`config.mk`:
```
export PLATFORM = asap7
export DESIGN_NAME = riscv_lsu_split
export DESIGN_NICKNAME = d
export VERILOG_FILES = /design/src/rtl/riscv_lsu_split.sv
export SDC_FILE = /design/constraint.sdc
export NUM_CORES = 1
export LEC_CHECK = 0
export ABC_AREA = 1
export BUFFER_PORTS_ARGS = -buffer_cell BUFx2_ASAP7_75t_R
export CORE_MARGIN = 3
export CORE_UTILIZATION = 40
export CORNER = BC
export CTS_BUF_LIST = BUFx8_ASAP7_75t_R
export DETAILED_ROUTE_END_ITERATION = 7
export SETUP_SLACK_MARGIN = 50.0
export SKIP_LAST_GASP = 1
export SLEW_MARGIN = 20
export SYNTH_ARGS = -nofsm -noshare
export SYNTH_HDL_FRONTEND = slang
export SYNTH_SLANG_ARGS = --single-unit
```
`constraint.sdc`:
```
# times in ps, capacitances in fF
create_clock -name clk_i -period 740 [get_ports clk_i]
set_input_delay 37 -clock clk_i [delete_from_list [all_inputs] [get_ports clk_i]]
set_output_delay 37 -clock clk_i [all_outputs]
set_load 2 [all_outputs]
```
`src/rtl/riscv_lsu_split.sv`:
```
// riscv_lsu_split: registered LSU FSM. It splits misaligned accesses into two aligned beats and has a bus timeout.
// Define LSU_MISALIGN_SPLIT_EN to enable two-beat splitting; otherwise split accesses fault as misaligned.
module riscv_lsu_split #(
  parameter int ADDR_W  = 32,
  parameter int TIMEOUT = 255
) (
  input  logic              clk_i,
  input  logic              rst_i,
  input  logic              core_req_i,
  input  logic              core_we_i,
  input  logic [2:0]        core_size_i,
  input  logic [ADDR_W-1:0] core_addr_i,
  input  logic [31:0]       core_wd_i,
  output logic [31:0]       core_rd_o,
  output logic              core_stall_o,
  output logic              core_fault_o,
  output logic [1:0]        core_fault_cause_o,
  output logic              mem_req_o,
  output logic              mem_we_o,
  output logic [3:0]        mem_be_o,
  output logic [ADDR_W-1:0] mem_addr_o,
  output logic [31:0]       mem_wd_o,
  input  logic [31:0]       mem_rd_i,
  input  logic              mem_ready_i
);
`ifdef LSU_MISALIGN_SPLIT_EN
  localparam bit SPLIT_EN = 1'b1;
`else
  localparam bit SPLIT_EN = 1'b0;
`endif
  localparam int CW = $clog2(TIMEOUT + 2);
  typedef enum logic [1:0] {IDLE, BEAT0, BEAT1, DONE} state_t;
  state_t state, nxt;
  logic [ADDR_W-1:0] addr_q, a, b0_addr, maddr_n;
  logic [2:0] size_q, sz;
  logic we_q, we, split, tmo, req_n, we_n, fault_n;
  logic [31:0] wd_q, wd, rd0, rd1, rd0_n, rd1_n, sh, ext, mwd_n, rd_n;
  logic [1:0] off, cause_n;
  logic [3:0] base, be_n;
  logic [7:0] be8;
  logic [63:0] sd64;
  logic [CW-1:0] cnt, cnt_n;
  // In IDLE the beat-0 registers are loaded straight from the core inputs
  assign a       = state == IDLE ? core_addr_i : addr_q;
  assign sz      = state == IDLE ? core_size_i : size_q;
  assign we      = state == IDLE ? core_we_i : we_q;
  assign wd      = state == IDLE ? core_wd_i : wd_q;
  assign off     = a[1:0];
  assign base    = sz[1:0] == 2'b00 ? 4'b0001 : sz[1:0] == 2'b01 ? 4'b0011 : 4'b1111;
  assign be8     = {4'b0, base} << off;
  assign sd64    = {32'b0, wd} << {off, 3'b000};
  assign split   = |be8[7:4];
  assign b0_addr = {a[ADDR_W-1:2], 2'b00};
  assign tmo     = TIMEOUT != 0 && cnt == CW'(TIMEOUT - 1);
  assign rd0_n   = state == BEAT0 && mem_ready_i ? mem_rd_i : rd0;
  assign rd1_n   = state == BEAT1 && mem_ready_i ? mem_rd_i : rd1;
  assign sh      = 32'({rd1_n, rd0_n} >> {off, 3'b000});
  assign ext     = sz[1:0] == 2'b00 ? {{24{~sz[2] & sh[7]}}, sh[7:0]}
                 : sz[1:0] == 2'b01 ? {{16{~sz[2] & sh[15]}}, sh[15:0]} : sh;
  assign core_stall_o = state == IDLE ? core_req_i : state != DONE;
  always_comb begin
    nxt = state;
    req_n = 1'b0;
    we_n = 1'b0;
    be_n = 4'b0;
    maddr_n = '0;
    mwd_n = 32'b0;
    rd_n = 32'b0;
    fault_n = 1'b0;
    cause_n = 2'b00;
    cnt_n = '0;
    case (state)
      IDLE: if (core_req_i) begin
        if (!SPLIT_EN && split) begin
          nxt = DONE;
          fault_n = 1'b1;
          cause_n = 2'b01;
        end else begin
          nxt = BEAT0;
          req_n = 1'b1;
          we_n = we;
          be_n = be8[3:0];
          maddr_n = b0_addr;
          mwd_n = sd64[31:0];
        end
      end
      BEAT0, BEAT1: if (mem_ready_i) begin
        if (state == BEAT0 && SPLIT_EN && split) begin
          nxt = BEAT1;
          req_n = 1'b1;
          we_n = we_q;
          be_n = be8[7:4];
          maddr_n = b0_addr + ADDR_W'(4);
          mwd_n = sd64[63:32];
        end else begin
          nxt = DONE;
          rd_n = we_q ? 32'b0 : ext;
        end
      end else if (tmo) begin
        nxt = DONE;
        fault_n = 1'b1;
        cause_n = 2'b10;
      end else begin
        req_n = 1'b1;
        we_n = mem_we_o;
        be_n = mem_be_o;
        maddr_n = mem_addr_o;
        mwd_n = mem_wd_o;
        cnt_n = cnt + CW'(1);
      end
      DONE: nxt = IDLE;
    endcase
  end
  always_ff @(posedge clk_i or posedge rst_i) begin
    if (rst_i) begin
      state <= IDLE;
      addr_q <= '0;
      size_q <= 3'b0;
      we_q <= 1'b0;
      wd_q <= 32'b0;
      rd0 <= 32'b0;
      rd1 <= 32'b0;
      cnt <= '0;
      mem_req_o <= 1'b0;
      mem_we_o <= 1'b0;
      mem_be_o <= 4'b0;
      mem_addr_o <= '0;
      mem_wd_o <= 32'b0;
      core_rd_o <= 32'b0;
      core_fault_o <= 1'b0;
      core_fault_cause_o <= 2'b00;
    end else begin
      state <= nxt;
      if (state == IDLE && core_req_i) begin
        addr_q <= core_addr_i;
        size_q <= core_size_i;
        we_q <= core_we_i;
        wd_q <= core_wd_i;
      end
      rd0 <= rd0_n;
      rd1 <= rd1_n;
      cnt <= cnt_n;
      mem_req_o <= req_n;
      mem_we_o <= we_n;
      mem_be_o <= be_n;
      mem_addr_o <= maddr_n;
      mem_wd_o <= mwd_n;
      core_rd_o <= rd_n;
      core_fault_o <= fault_n;
      core_fault_cause_o <= cause_n;
    end
  end
endmodule

```
`asap7_excerpts/config.mk`:
```
# Excerpt of asap7/config.mk
# A value set with ?= is a default, which the design's own settings replace.
export DONT_USE_CELLS          = *x1p*_ASAP7* *xp*_ASAP7*
export DONT_USE_CELLS          += SDF* ICG*
export MIN_ROUTING_LAYER       ?= M2
export MIN_CLK_ROUTING_LAYER   ?= M4
export MAX_ROUTING_LAYER       ?= M7
```
`asap7_excerpts/tech.lef`:
```
# Excerpt of asap7/lef/asap7_tech_1x_201209.lef
LAYER M1
  TYPE ROUTING ;
  DIRECTION VERTICAL ;
  PITCH 0.036 ;
  WIDTH 0.018 ;
END M1
LAYER M2
  TYPE ROUTING ;
  DIRECTION HORIZONTAL ;
  WIDTH 0.018 ;
  PITCH 0.045 0.036 ;
END M2
LAYER M3
  TYPE ROUTING ;
  DIRECTION VERTICAL ;
  PITCH 0.036 ;
  WIDTH 0.018 ;
END M3
LAYER M4
  TYPE ROUTING ;
  DIRECTION HORIZONTAL ;
  PITCH 0.048 ;
  WIDTH 0.024 ;
END M4
LAYER M5
  TYPE ROUTING ;
  DIRECTION VERTICAL ;
  PITCH 0.048 ;
  WIDTH 0.024 ;
END M5
LAYER M6
  TYPE ROUTING ;
  DIRECTION HORIZONTAL ;
  PITCH 0.064 ;
  WIDTH 0.032 ;
END M6
LAYER M7
  TYPE ROUTING ;
  DIRECTION VERTICAL ;
  PITCH 0.064 ;
  WIDTH 0.032 ;
  TYPE ROUTING ;
  DIRECTION VERTICAL ;
END M7
# Excerpt of asap7/lef/asap7sc7p5t_28_R_1x_220121a.lef
SITE asap7sc7p5t
  CLASS CORE ;
  SIZE 0.054 BY 0.270 ;
END asap7sc7p5t
```
`asap7_excerpts/setRC.tcl`:
```
# Excerpt of asap7/setRC.tcl
# Resistance in kohm and capacitance in fF, per um of wire. Final timing uses extracted values instead.
set_layer_rc -layer M2 -resistance 4.62311E-02 -capacitance 1.84542E-01
set_layer_rc -layer M3 -resistance 3.63251E-02 -capacitance 1.53955E-01
set_layer_rc -layer M4 -resistance 2.03083E-02 -capacitance 1.89434E-01
set_layer_rc -layer M5 -resistance 1.93005E-02 -capacitance 1.71593E-01
set_layer_rc -layer M6 -resistance 1.18619E-02 -capacitance 1.76146E-01
set_layer_rc -layer M7 -resistance 1.25311E-02 -capacitance 1.47030E-01
set_wire_rc -signal -resistance 3.23151E-02 -capacitance 1.73323E-01
set_wire_rc -clock -resistance 5.13971E-02 -capacitance 1.44549E-01
```
`asap7_excerpts/cells.lib`:
```
/* Excerpt of the cell library that the flow read, with its values unchanged. Cells: for some kinds
   of gate, the type with the most instances after synthesis of run 1. It also covers part of the
   worst setup path after layout of run 1. Delay tables are given for some arcs of that path.
   Further tables are examples, with their first few index points only. Units and nominal
   conditions, the same in each file, are given once. Everything else is left out. */
/* asap7/lib/NLDM/asap7sc7p5t_INVBUF_RVT_FF_nldm_220122.lib.gz */
library (asap7sc7p5t_INVBUF_RVT_FF_nldm_211120) {
  delay_model : table_lookup;
  capacitive_load_unit (1,ff);
  leakage_power_unit : "1pW";
  time_unit : "1ps";
  voltage_unit : "1V";
  nom_temperature : 0;
  nom_voltage : 0.77;
  operating_conditions (PVT_0P77V_0C) {
    process : 1;
    temperature : 0;
    voltage : 0.77;
  }
  lu_table_template (delay_template_7x7_x1) {
    variable_1 : input_net_transition;
    variable_2 : total_output_net_capacitance;
  }
  cell (BUFx16f_ASAP7_75t_R) {
    area : 0.32076;
    pin (Y) {
      direction : output;
      function : "A";
      max_capacitance : 737.28;
      timing () {
        related_pin : "A";
        timing_sense : positive_unate;
        timing_type : combinational;
        cell_fall (delay_template_7x7_x1) {
          index_1 ("5, 10, 20, 40, 80, 160, 320");
          index_2 ("11.52, 23.04, 46.08, 92.16, 184.32, 368.64, 737.28");
          values ( \
            "15.4053, 17.999, 22.4771, 30.6603, 46.48, 77.8722, 140.54", \
            "17.0879, 19.6877, 24.1562, 32.3542, 48.1781, 79.5709, 142.238", \
            "20.2969, 22.8944, 27.3679, 35.5631, 51.3847, 82.7892, 145.46", \
            "25.4701, 28.1617, 32.7089, 40.966, 56.8018, 88.1739, 150.842", \
            "32.6718, 35.5343, 40.2297, 48.6164, 64.4996, 96.0238, 158.592", \
            "42.729, 45.7778, 50.755, 59.3218, 75.3226, 106.664, 169.523", \
            "56.9283, 60.3808, 65.7906, 74.7823, 90.9031, 122.372, 184.651" \
          );
        }
      }
    }
    pin (A) {
      direction : input;
      capacitance : 2.5975;
      rise_capacitance : 2.59713;
      fall_capacitance : 2.5975;
    }
  }
  cell (INVx1_ASAP7_75t_R) {
    area : 0.04374;
    leakage_power () {
      value : 32.6162;
    }
    pin (Y) {
      direction : output;
      function : "!A";
      max_capacitance : 46.08;
    }
    pin (A) {
      direction : input;
      capacitance : 0.683716;
      rise_capacitance : 0.683678;
      fall_capacitance : 0.683716;
    }
  }
}
/* asap7/lib/NLDM/asap7sc7p5t_OA_RVT_FF_nldm_211120.lib.gz */
library (asap7sc7p5t_OA_RVT_FF_nldm_211120) {
  cell (OAI21x1_ASAP7_75t_R) {
    area : 0.11664;
    leakage_power () {
      value : 91.5746;
    }
    pin (Y) {
      direction : output;
      function : "(!A1 * !A2) + (!B)";
      max_capacitance : 46.08;
    }
    pin (A1) {
      direction : input;
      capacitance : 1.23921;
      rise_capacitance : 1.23921;
      fall_capacitance : 1.22492;
    }
    pin (A2) {
      direction : input;
      capacitance : 1.07892;
      rise_capacitance : 1.07761;
      fall_capacitance : 1.07892;
    }
    pin (B) {
      direction : input;
      capacitance : 1.37889;
      rise_capacitance : 1.37827;
      fall_capacitance : 1.37889;
    }
  }
}
/* asap7/lib/NLDM/asap7sc7p5t_SIMPLE_RVT_FF_nldm_211120.lib.gz */
library (asap7sc7p5t_SIMPLE_RVT_FF_nldm_250407) {
  lu_table_template (delay_template_7x7) {
    variable_1 : input_net_transition;
    variable_2 : total_output_net_capacitance;
  }
  cell (NAND2x1_ASAP7_75t_R) {
    area : 0.08748;
    cell_leakage_power : 73.0228;
    leakage_power () {
      value : 73.0228;
    }
    pin (Y) {
      direction : output;
      function : "(!A) + (!B)";
      max_capacitance : 46.08;
      timing () {
        related_pin : "B";
        timing_sense : negative_unate;
        timing_type : combinational;
        cell_rise (delay_template_7x7) {
          index_1 ("5, 10, 20, 40, 80, 160, 320");
          index_2 ("0.72, 1.44, 2.88, 5.76, 11.52, 23.04, 46.08");
          values ( \
            "6.22961, 8.31209, 12.2772, 19.9626, 35.14, 65.3641, 125.764", \
            "7.80387, 9.91639, 13.8902, 21.6295, 36.8554, 67.1283, 127.512", \
            "10.0462, 12.84, 17.2648, 25.0184, 40.2995, 70.6058, 131.058", \
            "13.3297, 16.99, 22.7989, 31.8865, 47.2529, 77.6117, 138.115", \
            "18.2496, 23.0692, 30.6842, 42.7136, 61.0688, 91.7357, 152.261", \
            "25.8527, 32.0535, 42.1948, 58.0262, 82.2779, 119.461, 180.477", \
            "38.1517, 46.3585, 59.5284, 80.5217, 112.785, 161.697, 236.168" \
          );
        }
      }
    }
    pin (A) {
      direction : input;
      capacitance : 1.07898;
      rise_capacitance : 1.07898;
      fall_capacitance : 1.04531;
    }
    pin (B) {
      direction : input;
      capacitance : 1.08055;
      rise_capacitance : 1.07894;
      fall_capacitance : 1.08055;
    }
  }
}
/* asap7/lib/NLDM/asap7sc7p5t_SEQ_RVT_FF_nldm_220123.lib */
library (asap7sc7p5t_SEQ_RVT_FF_nldm_220123) {
  power_lut_template (passive_power_template_7x1) {
    variable_1 : input_transition_time;
  }
  cell (DFFASRHQNx1_ASAP7_75t_R) {
    area : 0.37908;
    leakage_power () {
      value : 190.671;
    }
    pin (QN) {
      direction : output;
      function : "IQN";
      max_capacitance : 46.08;
    }
    pin (CLK) {
      direction : input;
      capacitance : 0.503152;
      rise_capacitance : 0.503152;
      fall_capacitance : 0.502958;
      internal_power () {
        when : "(!D * !RESETN * !SETN * !QN)";
        rise_power (passive_power_template_7x1) {
          index_1 ("5, 10, 20");
          values ( \
            "0.3345, 0.32966, 0.324972" \
          );
        }
      }
    }
    pin (D) {
      direction : input;
      capacitance : 0.623429;
      rise_capacitance : 0.623429;
      fall_capacitance : 0.620511;
    }
    pin (RESETN) {
      direction : input;
      capacitance : 0.802909;
      rise_capacitance : 0.802909;
      fall_capacitance : 0.800303;
    }
    pin (SETN) {
      direction : input;
      capacitance : 1.16446;
      rise_capacitance : 1.16211;
      fall_capacitance : 1.16446;
    }
    ff (IQN,IQNN) {
      clear : "!SETN";
      clocked_on : "CLK";
      next_state : "!D";
      preset : "!RESETN";
    }
  }
}
```
### Yosys cells after proc, flatten, opt, wreduce, memory -nomap -nowiden

Cells that the tools add are included.

| cells by class | value |
|---|---|
| add/sub/neg operators | 1 |
| multipliers | 0 |
| div/mod/pow operators | 0 |
| magnitude comparators | 0 |
| eq/ne operators | 8 |
| shift operators | 3 |
| multiplexer cells | 54 |
| bitwise logic cells | 3 |
| reduce and logical (&&, ||, !) cells | 8 |

Operators with widths:

| kind | count |
|---|---|
| 32-bit 2-to-1 mux | 15 |
| 32-bit one-hot mux with 2 select lines | 2 |
| 64-bit by 5-bit >> shifter with 32-bit output | 1 |
| 32-bit by 5-bit << shifter with 32-bit output | 1 |
| 9-bit 2-to-1 mux | 3 |
| 4-bit 2-to-1 mux | 6 |
| 1-bit 2-to-1 mux | 15 |
| 2-bit 2-to-1 mux | 6 |
| 9-bit by 1-bit adder with 9-bit output (second input constant) | 1 |
| 9-bit by 8-bit equality test with 1-bit output (second input constant) | 1 |
| 4-bit one-hot mux with 2 select lines | 1 |
| 4-bit by 2-bit << shifter with 8-bit output | 1 |
| 1-bit one-hot mux with 2 select lines | 3 |
| 2-bit one-hot mux with 3 select lines | 1 |
| 2-bit by 1-bit equality test with 1-bit output (second input constant) | 2 |
| 2-bit equality test (second input constant) | 2 |
| 2-bit zero test | 2 |
| 2-bit inequality test (second input constant) | 2 |
| 2-bit one-hot mux with 2 select lines | 1 |
| 4-bit OR reduction | 1 |
| 1-bit logical AND | 3 |
| 3-bit 2-to-1 mux | 1 |
| 3-bit inequality test (second input constant) | 1 |
| 1-bit bitwise AND | 2 |
| 3 further kinds | 3 |

| storage, ports and cells | value |
|---|---|
| register bits | 248 |
| latch bits | 0 |
| RAM bits | 0 |
| ROM bits | 0 |
| input port bits | 104 |
| output and inout port bits | 106 |
| word-level logic and storage cells | 93 |
| memories | 0 |

### Depth between registers and ports, before layout

Gate-level depths: netlist of run 1.

| logic depth | value |
|---|---|
| depth after elaboration | 10 |
| mapped depth | 11 |
| gate-level depth less buffers | 8 |

### Worst setup path after synthesis of run 1

No wires, ideal clock.

| path | value |
|---|---|
| kind | reg-to-reg |
| start | register state[0] |
| end | register mem_addr_o[10] |
| setup time | 15.1 ps |
| arrival | 209.7 ps |
| data required time | 724.9 ps |
| setup slack | 515.2 ps |
| cell stages (with the launch flop) | 11 |
| buffers on the path | 4 |
| period minus slack after synthesis | 224.8 ps |
| path through | DFFASRHQNx1 -> BUFx3 -> BUFx6f -> XOR2x2 -> AND2x2 -> OAI21x1 -> INVx2 -> BUFx3 -> BUFx3 -> NAND2x1 -> OAI21x1 |

| between the ends | value |
|---|---|
| longest elaborated chain between the ends | 10 |
| elaborated cells on any way between the ends | 16 |
| classes of those cells | 4 x eq/ne; 1 x shift; 7 x mux; 4 x reduce/logical |

Ends and longest elaborated chain:

| what | line | source |
|---|---|---|
| start: declaration | 33 | `state_t state, nxt;` |
| start signal: assignment | 133 | `state <= nxt;` |
| 2-bit zero test | 44, 45, 72 |  |
| 3-bit 2-to-1 mux | 45 | `assign sz = state == IDLE ? core_size_i : size_q;` |
| 2-bit by 1-bit equality test with 1-bit output | 49 | `assign base = sz[1:0] == 2'b00 ? 4'b0001 : sz[1:0] == 2'b01 ? 4'b0011 : 4'b1111;` |
| 4-bit 2-to-1 mux (2 in a row) | 49 |  |
| 4-bit by 2-bit << shifter with 8-bit output | 50 | `assign be8 = {4'b0, base} << off;` |
| 4-bit OR reduction | 52 | `assign split = \|be8[7:4];` |
| 32-bit 2-to-1 mux | 74 | `if (!SPLIT_EN && split) begin` |
| 32-bit 2-to-1 mux | 73 | `IDLE: if (core_req_i) begin` |
| 32-bit one-hot mux with 2 select lines | 72 | `case (state)` |
| end signal: assignment | 146 | `mem_addr_o <= maddr_n;` |
| end: declaration | 21 | `output logic [ADDR_W-1:0] mem_addr_o,` |

Several ways; a longest one is shown, not always the timed one.
A chain may end at the register's enable or synchronous reset.

### Worst setup path after layout of run 1

| path | value |
|---|---|
| start | register state[0] |
| end | register mem_addr_o[27] |

Same word-level chain as after synthesis.

### Use of the excerpt's cells after synthesis of run 1

Instances and area:

| library cell | count | area of all instances (um2) |
|---|---|---|
| DFFASRHQNx1 | 209 | 79.228 |
| INVx1 | 160 | 6.998 |
| OAI21x1 | 148 | 17.263 |
| NAND2x1 | 143 | 12.510 |
| types not in the excerpt (26) | 580 | 56.220 |
| all cells | 1240 | 172.219 |

### Slew, load and delay along the final worst setup path of run 1

Extracted parasitics: loads include the wires, and delays are computed at the effective capacitance, not at the whole load.

| start of the path | value |
|---|---|
| kind | reg-to-reg |
| launch clock arrival | 62.6 ps |

Arc by arc:

| library cell | pins | edges | wire delay to the input (ps) | slew at the input (ps) | load (fF) | cell delay (ps) | arrival at the output (ps) |
|---|---|---|---|---|---|---|---|
| DFFASRHQNx1 | CLK -> QN | rise -> fall | 0.0 | 11.2 | 18.00 | 88.6 | 151.1 |
| AND2x4 | B -> Y | fall -> fall | 1.8 | 103.3 | 49.82 | 48.6 | 201.5 |
| NAND2x1 | B -> Y | fall -> rise | 10.7 | 83.1 | 1.42 | 23.2 | 235.4 |
| OAI21x1 | B -> Y | rise -> fall | 0.1 | 26.1 | 30.65 | 62.8 | 298.3 |
| AO21x1 | A1 -> Y | fall -> fall | 4.8 | 161.5 | 2.27 | 42.7 | 345.9 |
| NAND2x2 | B -> Y | fall -> rise | 0.2 | 17.4 | 4.08 | 13.9 | 359.9 |
| NAND2x2 | B -> Y | rise -> fall | 0.3 | 20.1 | 23.21 | 27.6 | 387.8 |
| BUFx12f | A -> Y | fall -> fall | 6.7 | 78.1 | 19.01 | 29.4 | 423.9 |
| BUFx16f | A -> Y | fall -> fall | 2.4 | 18.7 | 28.64 | 20.4 | 446.7 |
| OAI21x1 | A2 -> Y | fall -> rise | 10.0 | 35.3 | 0.67 | 12.5 | 469.2 |

| end of the path | value |
|---|---|
| arrival | 469.3 ps |
| data required time | 787.6 ps |
| setup slack | 318.3 ps |

==> results.sh, run 1 <==
export IMPL_power_mw=2.68
export IMPL_yosysMostFrequentCell="DFFASRHQNx1"
export IMPL_clk_latency_ps=65
export IMPL_areaGrowthSynthToFinish_pct=25.3
export IMPL_setup_viol=0
export IMPL_clkTransAtPathRegs_ps=11
export IMPL_via_per_inst=6.57
export IMPL_path_buf_inv=2
export IMPL_yosys_area_top_type="DFFASRHQNx1"
export IMPL_dr_pass1_iters=4
export IMPL_io_buffer_count=207
export IMPL_worst_pin_slew_ps=233
export IMPL_critPathTopFamily="compound AO/OA/AOI/OAI gates"
export IMPL_fin_ws_ps=318
export IMPL_grt_pass1_vias=11600
export IMPL_vdd_drop_max_mv=7.06
export IMPL_drtIter0Drc=269
export IMPL_relSlewSlack_pct=27.1
export IMPL_design_core_area_sq_um=419
export IMPL_finClkSkew_ps=5.54
export IMPL_yosysTopAreaCellShare_pct=46.0
export IMPL_worstPathArrival_ps=469
export IMPL_worstPathRequired_ps=788
export IMPL_period_needed_ps=422
export IMPL_synth_area_leaders="DFFASRHQNx1 (46%), OAI21x1 (10%), NAND2x1 (7.3%), AOI21x1 (7.2%), NOR2x1 (7.2%)"
export IMPL_power_density_nw_per_um2=12400
export IMPL_io_pins=210
export IMPL_p_leak_nw=99.8
export IMPL_slowest_stage="DFFASRHQNx1"
export IMPL_syn_area_sq_um=172
export IMPL_cp_slowest_stage_delay_ps=89
export IMPL_hold_path_class="input pin to register"
export IMPL_maxSlewViolCount=0
export IMPL_grt_overflow=0
export IMPL_drc=0
export IMPL_grt_use_total_pct=7.49
export IMPL_rsz0062_at_grt="false"
export IMPL_fin_crit_sh_pct=57.0
export IMPL_ff2ff_setup_slack_ps=318
export IMPL_critPathMaxFanout=49
export IMPL_synthArstFlopShare_pct=100
export IMPL_numCtsBuffers=26
export IMPL_cts_sinks=209
export IMPL_post_drt_wl_per_cell_um=2.31
export IMPL_ys_warn_count=1
export IMPL_fmax_mhz=2370
export IMPL_critPathLaunchType="register"
export IMPL_end_kind="register"
export IMPL_fin_setup_tns_ps=0
export IMPL_num_rows=75
export IMPL_place_hpwl_mm=3.28
export IMPL_vias=12900
export IMPL_die_w_um=26.7
export IMPL_clock_path_buffers=3
export IMPL_root_buffer="BUFx8"
export IMPL_wl_m3_mm=1.97
export IMPL_syn_instance_count=1240
export IMPL_finalHoldViolations=0
export IMPL_synth_main_ff_cell="DFFASRHQNx1"
export IMPL_grt_max_degree=115
export IMPL_outcome="finished clean"
export IMPL_post_cts_setup_buffers=0
export IMPL_wirelength_mm=4.54
export IMPL_ys_ff_latch=209
export IMPL_globalplace_congestion=0.559
export IMPL_cts_tree="done"
export IMPL_synth_yosys_seq_area_share_pct=46.0
export IMPL_critical_path_class="register to register"
export IMPL_h_tree_depth=1
export IMPL_synth_area_per_cell_sq_um=0.139
export IMPL_m2_length_mm=1.81
export IMPL_dp_slack_ps=308
export IMPL_finalNetCount=1902
export IMPL_drv_cap=0
export IMPL_initial_core_util_pct=41.1
export IMPL_die_height_um=26.7
export IMPL_layout_drive_gt1_share_pct=28.8
export IMPL_synth_top_cells_by_count="DFFASRHQNx1 (209), INVx1 (160), OAI21x1 (148)"
export IMPL_dr_wl_m4_um=518
export IMPL_fillers=2301
export IMPL_antennaDiodeCount=0
export IMPL_synthDistinctLibCells=30
export IMPL_drtAntennaViolNets=0
export IMPL_die_area_sq_um=716
export IMPL_grt_pass1_wl_mm=6.79
export IMPL_path_cells="AND2x4 -> NAND2x1 -> OAI21x1 -> AO21x1 -> NAND2x2 -> NAND2x2 -> BUFx12f -> BUFx16f -> OAI21x1"
-- cell usage in the layout (no fill, tap or decap), drive strengths merged, types with 10 or more instances in the layout --
cell       count
AOI21        107
OAI22         17
TIEHI        209
OA21          10
AND2          41
AND3          11
DFFASRHQN    209
AO21         128
BUF          444
OAI21        148
NAND2        148
INV          173
NOR2         144
-- cell type report --
class / count / area [sq um] / share of cell area, %
Tie cell: 211 / 9.23 / 4.28
Inverter: 163 / 7.20 / 3.34
Sequential cell: 209 / 79.2 / 36.7
Timing Repair Buffer: 409 / 30.5 / 14.2
Tap cell: 150 / 4.37 / 2.03
Multi-Input combinational cell: 778 / 78.5 / 36.4
Clock buffer: 35 / 6.12 / 2.84
Clock inverter: 10 / 0.496 / 0.230
-- per-layer routing --
metal	up-vias	GRT usage (%)	share of wire (%)
M4	155	3.09	11
M7	-	0	0
M3	694	13.5	43
M5	0	2.40	5.2
M6	0	0	0
M1	4859	-	-
M2	7201	17.8	40
-- metrics by stage --
stage	utilization, %	hold slack (ps)	cells	instance area (sq um)
2_1_floorplan	-	37.3	1449	181
3_3_place_gp	46.5	39.2	1730	195
3_5_place_dp	46.5	38.9	1730	195
4_1_cts	51.4	0.0165	1962	215
5_1_grt	51.5	0.0548	1965	216
6_report	51.5	3.89	1965	216
-- power breakdown --
part           total [mW]  switching [mW]  internal [mW]
clock               0.374           0.158          0.216
combinational        1.62            1.01          0.604
sequential          0.691          0.0943          0.596
-- worst reg2reg max path, stage by stage (launching register included) --
cell and delay (ps):
DFFASRHQNx1 89, AND2x4 50, NAND2x1 34, OAI21x1 63, AO21x1 48, NAND2x2 14
NAND2x2 28, BUFx12f 36, BUFx16f 23, OAI21x1 23
-- path summary, 6_finish.rpt --
check                              from        endpoint  cells after the start
max                            state[0]  mem_addr_o[27]                      9
min                        mem_rd_i[30]         rd0[30]                      4
max reg2reg                    state[0]  mem_addr_o[27]                      9
min reg2reg                     rd0[30]         rd0[30]                      1
max in group asynchronous         rst_i        wd_q[21]                      5
min in group asynchronous         rst_i   core_rd_o[20]                      4
-- cells by family after synthesis --
group           share of synthesized area, %
buf+inv                                 8.45
compound gates                          26.9
other cells                           0.0508
xor+xnor                              0.0931
flops                                   46.0
simple gates                            18.5
-- sequential cells by signal, summed over array words and instances (netlist names), 2 cells and up --
name	count
wd_q	32
mem_wd_o	32
rd0	32
size_q	3
state	2
core_fault_cause_o	2
core_rd_o	32
rd1	24
mem_addr_o	30
addr_q	3
mem_be_o	4
cnt	9
-- what timing repair did --
action / 4_1_cts / 5_1_grt
hold buffers: 187 / 1
hold endpoints to repair: 165 / 1
resized for setup: 0 / 0
(Power assumes the default switching activity.)
==> run 2, diff against run 1 <==
==> constraint.sdc (replaced) <==
# times in ps, capacitances in fF
create_clock -name clk_i -period 340 [get_ports clk_i]
set_input_delay 17 -clock clk_i [delete_from_list [all_inputs] [get_ports clk_i]]
set_output_delay 17 -clock clk_i [all_outputs]
set_load 2 [all_outputs]
==> results.sh, run 2 (synthesized netlist as in run 1, its figures left out) <==
export IMPL_outcome="complete, but fails checks"
export IMPL_violations="negative hold slack"
export IMPL_period_needed_ps=281
export IMPL_initial_core_util_pct=41.1
export IMPL_vdd_drop_max_mv=10.0
export IMPL_die_area_sq_um=716
export IMPL_worstRegToRegCells=10
export IMPL_maxSlewViolCount=0
export IMPL_path_common_cell="NAND2x2"
export IMPL_critPathLaunchType="register"
export IMPL_hold_path_class="input pin to asynchronous set/reset pin"
export IMPL_regToRegStartpoint="state[0]"
export IMPL_worstPathRequired_ps=386
export IMPL_critPathMaxFanout=22
export IMPL_finClkSkew_ps=3.76
export IMPL_vias=13900
export IMPL_drv_cap=0
export IMPL_dr_pass1_iters=4
export IMPL_grt_pass1_wl_mm=7.30
export IMPL_drtIter0Drc=213
export IMPL_wl_m3_mm=2.19
export IMPL_power_density_nw_per_um2=26400
export IMPL_via_per_inst=6.45
export IMPL_die_height_um=26.7
export IMPL_design_core_area_sq_um=419
export IMPL_num_rows=75
export IMPL_fin_crit_sh_pct=82.7
export IMPL_antennaDiodeCount=0
export IMPL_p_leak_nw=110
export IMPL_dr_wl_m4_um=544
export IMPL_clkTransAtPathRegs_ps=12
export IMPL_setup_worst_path_end="mem_addr_o[25]"
export IMPL_io_buffer_count=207
export IMPL_slowest_stage="DFFASRHQNx1"
export IMPL_finalNetCount=2092
export IMPL_cts_sinks=209
export IMPL_areaGrowthSynthToFinish_pct=33.9
export IMPL_io_pins=210
export IMPL_finalHoldViolations=1
export IMPL_worst_pin_slew_ps=176
export IMPL_m2_length_mm=1.91
export IMPL_drc=0
export IMPL_layout_common_cells="BUFx2 (568), DFFASRHQNx1 (209), TIEHIx1 (209)"
export IMPL_fin_setup_tns_ps=0
export IMPL_critPathLaunch="state[0]"
export IMPL_fmax_mhz=3560
export IMPL_rsz0062_at_grt="false"
export IMPL_layout_drive_gt1_share_pct=35.8
export IMPL_fillers=2271
export IMPL_cts_tree="done"
export IMPL_grt_overflow=0
export IMPL_rr_endpoint="mem_addr_o[25]"
export IMPL_h_tree_depth=1
export IMPL_worstPathArrival_ps=328
export IMPL_clock_path_buffers=3
export IMPL_wirelength_mm=4.89
export IMPL_setup_viol=0
export IMPL_place_hpwl_mm=3.40
export IMPL_cp_slowest_stage_delay_ps=45
export IMPL_end_kind="register"
export IMPL_root_buffer="BUFx8"
export IMPL_grt_pass1_vias=12500
export IMPL_post_drt_wl_per_cell_um=2.27
export IMPL_relSlewSlack_pct=45.1
export IMPL_fin_ws_ps=58.8
export IMPL_drtAntennaViolNets=0
export IMPL_critical_path_class="register to register"
export IMPL_grt_max_degree=75
export IMPL_grt_use_total_pct=8.02
export IMPL_ff2ff_setup_slack_ps=59
export IMPL_path_cells="BUFx3 -> NAND2x2 -> NAND2x2 -> OAI21x1 -> INVx2 -> AO21x1 -> NAND2x2 -> NAND2x2 -> BUFx6f -> OAI21x1"
export IMPL_numCtsBuffers=26
export IMPL_dp_slack_ps=34.6
export IMPL_clk_latency_ps=63
export IMPL_globalplace_congestion=0.559
export IMPL_die_w_um=26.7
export IMPL_holdWs_ps=-1.66
export IMPL_final_common_cell="BUFx2"
## run 2: worst min path at each step
stage | startpoint | endpoint | slack, ps | cells past startpoint
5_1_grt | core_wd_i[31] | wd_q[31] | 0.5 | 5
3_5_place_dp | core_addr_i[22] | mem_addr_o[22] | 30 | 3
6_report | rst_i | core_rd_o[29] | -2 | 5
3_3_place_gp | core_addr_i[28] | mem_addr_o[28] | 30 | 3
2_1_floorplan | core_addr_i[10] | mem_addr_o[10] | 18 | 2
4_1_cts | core_wd_i[8] | wd_q[8] | 0.03 | 5
## run 2: through the flow
step	instances	util (%)	cell area (sq um)	total power, mW
after global routing	2156	55.1	231	6.33
final	2156	55.1	231	6.09
after detailed placement	1745	47.0	197	4.96
after global placement	1745	47.0	197	4.95
after CTS	2154	55.0	230	6.08
after floorplan	1449	-	181	4.48
## run 2: power breakdown
part	internal [mW]	switching, mW	total [mW]
sequential	1.30	0.185	1.48
clock	0.496	0.352	0.848
combinational	1.45	2.31	3.76
total	3.24	2.85	6.09
## run 2: final cells by class
class                           count  area [sq um]  area share, %
Sequential cell                   209          79.2           34.4
Multi-Input combinational cell    778          78.6           34.1
Timing Repair Buffer              599          45.0           19.5
Tie cell                          211          9.23           4.00
Inverter                          163          7.23           3.14
Clock buffer                       37          6.47           2.81
Tap cell                          150          4.37           1.90
Clock inverter                      9         0.525          0.228
## run 2: critical path: cells and delay by family, from the launching register on
kind,cells,cell delay [ps]
flops,1,45
compound gates,3,51
simple gates,4,78
buf+inv,3,72
## run 2: layer usage
layer	part of all wire [%]	track usage, %
M5	5.0	2.45
M3	45	14.8
M7	0	0
M6	0	0
M2	39	19.4
M4	11	2.67
## run 2: repair_timing
action / CTS / global route
setup buffers: 4 / 0
resized for setup: 2 / 1
hold buffers: 359 / 2
cloned: 0 / 0
setup endpoints to repair: 53 / 35
hold endpoints to repair: 219 / 5
pin swaps: 1 / 1
==> run 3, diff against run 2 <==
--- a/config.mk
+++ b/config.mk
@@ -5,7 +5,7 @@
 export SDC_FILE = /design/constraint.sdc
 export NUM_CORES = 1
 export LEC_CHECK = 0
-export ABC_AREA = 1
+export ABC_AREA = 0
 export BUFFER_PORTS_ARGS = -buffer_cell BUFx2_ASAP7_75t_R
 export CORE_MARGIN = 3
 export CORE_UTILIZATION = 40
==> constraint.sdc (replaced) <==
# times in ps, capacitances in fF
create_clock -name clk_i -period 226 [get_ports clk_i]
set_input_delay 11.3 -clock clk_i [delete_from_list [all_inputs] [get_ports clk_i]]
set_output_delay 11.3 -clock clk_i [all_outputs]
set_load 2 [all_outputs]
==> results.sh, run 3 <==
export IMPL_cp_slowest_stage_delay_ps=44
export IMPL_io_pins=210
export IMPL_synthArstFlopShare_pct=100
export IMPL_synth_area_per_cell_sq_um=0.145
export IMPL_dr_pass1_iters=4
export IMPL_synthAdderAreaFrac_pct=0
export IMPL_drv_cap=0
export IMPL_areaGrowthSynthToFinish_pct=53.9
export IMPL_p_int_mw=6.11
export IMPL_pwr_share_comb_pct=68.7
export IMPL_synth_comb_area_leader="compound AO/OA/AOI/OAI gates"
export IMPL_fmax_mhz=4050
export IMPL_violations="negative setup slack"
export IMPL_antennaDiodeCount=0
export IMPL_hp_start="core_size_i[2]"
export IMPL_grt_pass1_vias=14600
export IMPL_switching_power_mw=4.12
export IMPL_yosysTopAreaCellShare_pct=45.5
export IMPL_clkTransAtPathRegs_ps=12
export IMPL_fillers=2156
export IMPL_grt_max_degree=42
export IMPL_power_density_nw_per_um2=38400
export IMPL_critical_path_class="register to register"
export IMPL_cts_tree="done"
export IMPL_final_common_cell="BUFx2"
export IMPL_grt_overflow=0
export IMPL_synth_area_leaders="DFFASRHQNx1 (45%), OA21x2 (5.1%), INVx1 (4.4%), NAND2x1 (4.4%), BUFx2 (4.2%)"
export IMPL_syn_area_sq_um=173
export IMPL_ff_latch_area_sq_um=78.8
export IMPL_root_buffer="BUFx8"
export IMPL_path_cells="BUFx3 -> NAND2x2 -> NAND2x2 -> BUFx10 -> AO221x1 -> OA211x2 -> OA21x2 -> OA31x2"
export IMPL_num_rows=76
export IMPL_synth_main_ff_cell="DFFASRHQNx1"
export IMPL_synthXorXnorAreaFrac_pct=0.278
export IMPL_synthSimpleGateAreaFrac_pct=15.5
export IMPL_drc=0
export IMPL_hold_path_class="input pin to register"
export IMPL_place_inst=1864
export IMPL_fin_ws_ps=-21.1
export IMPL_worstPathRequired_ps=274
export IMPL_critPathLaunchType="register"
export IMPL_critPathLaunch="state[0]"
export IMPL_h_tree_depth=1
export IMPL_clock_path_buffers=3
export IMPL_io_buffer_count=207
export IMPL_die_w_um=26.8
export IMPL_finalNetCount=2286
export IMPL_swShare_pct=40.3
export IMPL_ys_warn_count=1
export IMPL_vias=16600
export IMPL_ys_ff_latch=208
export IMPL_die_area_sq_um=719
export IMPL_finClkSkew_ps=3.96
export IMPL_grt_pass1_wl_mm=8.84
export IMPL_drtIter0Drc=364
export IMPL_numCtsBuffers=25
export IMPL_grt_use_total_pct=9.58
export IMPL_fin_crit_sh_pct=109
export IMPL_vdd_drop_max_mv=11.8
export IMPL_drtAntennaViolNets=0
export IMPL_cts_sinks=208
export IMPL_layout_common_cells="BUFx2 (552), DFFASRHQNx1 (208), TIEHIx1 (208)"
export IMPL_synth_yosys_seq_area_share_pct=45.5
export IMPL_fin_cells=2353
export IMPL_final_util_pct=62.5
export IMPL_synthDistinctLibCells=42
export IMPL_period_needed_ps=247
export IMPL_clockPowerShare_pct=11.4
export IMPL_yosys_area_top_type="DFFASRHQNx1"
export IMPL_p_leak_nw=154
export IMPL_via_per_inst=7.07
export IMPL_clk_latency_ps=64
export IMPL_finalHoldViolations=0
export IMPL_initial_core_util_pct=40.6
export IMPL_design_core_area_sq_um=427
export IMPL_placed_area_sq_um=215
export IMPL_synth_top_cells_by_count="DFFASRHQNx1 (208), INVx1 (176), BUFx2 (99)"
export IMPL_worstPathArrival_ps=295
export IMPL_outcome="complete, but fails checks"
export IMPL_synth_compound_area_share_pct=29.2
export IMPL_setup_viol=102
export IMPL_maxSlewViolCount=0
export IMPL_wirelength_mm=6.10
export IMPL_multiInputGateArea_sq_um=82.8
export IMPL_layout_drive_gt1_share_pct=53.6
export IMPL_relSlewSlack_pct=68.9
export IMPL_rsz0062_at_grt="true"
export IMPL_slowest_stage="DFFASRHQNx1"
export IMPL_die_height_um=26.8
export IMPL_syn_instance_count=1195
export IMPL_globalplace_congestion=0.595
export IMPL_place_hpwl_mm=4.06
export IMPL_end_kind="register"
export IMPL_seqPwrFrac_pct=19.8
export IMPL_regToRegStartpoint="state[0]"
export IMPL_post_drt_wl_per_cell_um=2.59
export IMPL_yosysMostFrequentCell="DFFASRHQNx1"
export IMPL_fin_area_sq_um=267
export IMPL_path_common_cell="NAND2x2"
export IMPL_worst_pin_slew_ps=99.6
export IMPL_critPathMaxFanout=35
[run 3: cell count changes in the layout (fill, tap and decap cells not counted), sizes merged, moves of 28 or more]
cell | previous run | this run
BUF | 636 | 882
OA21 | 10 | 87
OA211 | 0 | 38
AO221 | 0 | 28
AOI21 | 107 | 27
AND4 | 1 | 42
INV | 172 | 200
OAI21 | 148 | 9
AO21 | 128 | 71
AO32 | 0 | 59
NOR2 | 144 | 36
NAND2 | 148 | 90
[run 3: logic make-up after synthesis]
kind of cell	Yosys count
AO/OA/AOI/OAI	405
buffers and inverters	289
AND/OR/NAND/NOR	288
flip-flops	208
XOR/XNOR	3
other	2
[run 3: worst max-delay path: cells and delay by family (launching register included)]
| family | cells | cell delay, ps |
|---|---|---|
| simple gates | 2 | 37 |
| compound gates | 4 | 90 |
| buf+inv | 2 | 44 |
| flops | 1 | 44 |
[run 3: repair_timing]
action / 4_1_cts / 5_1_grt
resized for setup: 180 / 60
endpoints found under the hold margin: 200 / 0
pin swaps: 50 / 62
setup buffers: 34 / 30
endpoints found under the setup margin: 202 / 198
hold buffers: 345 / 0
gates cloned: 28 / 6
[run 3: final timing paths]
check	slack (ps)	depth (start not counted)	endpoint
max in group asynchronous	145	7	core_rd_o[15]
min	3	5	size_q[2]
max	-21	8	core_rd_o[19]
min reg2reg	39	1	mem_wd_o[8]
min in group asynchronous	15	6	wd_q[31]
max reg2reg	-21	8	core_rd_o[19]
[run 3: stage by stage]
stage / TNS (ps) / setup WS [ps] / hold WS (ps) / power [mW]
floorplan: -435 / -21.0 / 14.7 / 6.15
global placement: -1953 / -29.5 / 27.6 / 7.51
detailed placement: -2084 / -31.7 / 27.7 / 7.54
CTS: -1013 / -18.2 / 0.00108 / 9.70
global route: -1739 / -24.9 / 0.804 / 10.5
finish: -1286 / -21.1 / 3.30 / 10.2
[run 3: cell type report]
type | instances | share of cell area (%)
Clock inverter | 15 | 0.312
Tie cell | 210 | 3.44
Multi-Input combinational cell | 701 | 31.1
Inverter | 180 | 3.06
Timing Repair inverter | 5 | 0.219
Sequential cell | 208 | 29.6
Tap cell | 152 | 1.66
Clock buffer | 31 | 2.03
Timing Repair Buffer | 851 | 28.7
[run 3: power by group through the flow]
stage / clock network, mW / registers [mW] / logic (mW)
floorplan: 0 / 2.00 / 4.15
global placement: 0 / 2.02 / 5.50
detailed placement: 0 / 2.02 / 5.51
CTS: 1.18 / 2.02 / 6.50
global route: 1.22 / 2.05 / 7.23
finish: 1.17 / 2.03 / 7.04
[run 3: per-layer routing]
metal | vias to the layer above | global-route usage (%) | wire, um
M1 | 5990 | - | -
M2 | 9086 | 23.2 | 2290
M3 | 1393 | 17.7 | 2740
M4 | 167 | 3.36 | 827
M5 | 2 | 2.59 | 245
M6 | 0 | 0 | 0
M7 | - | 0 | 0
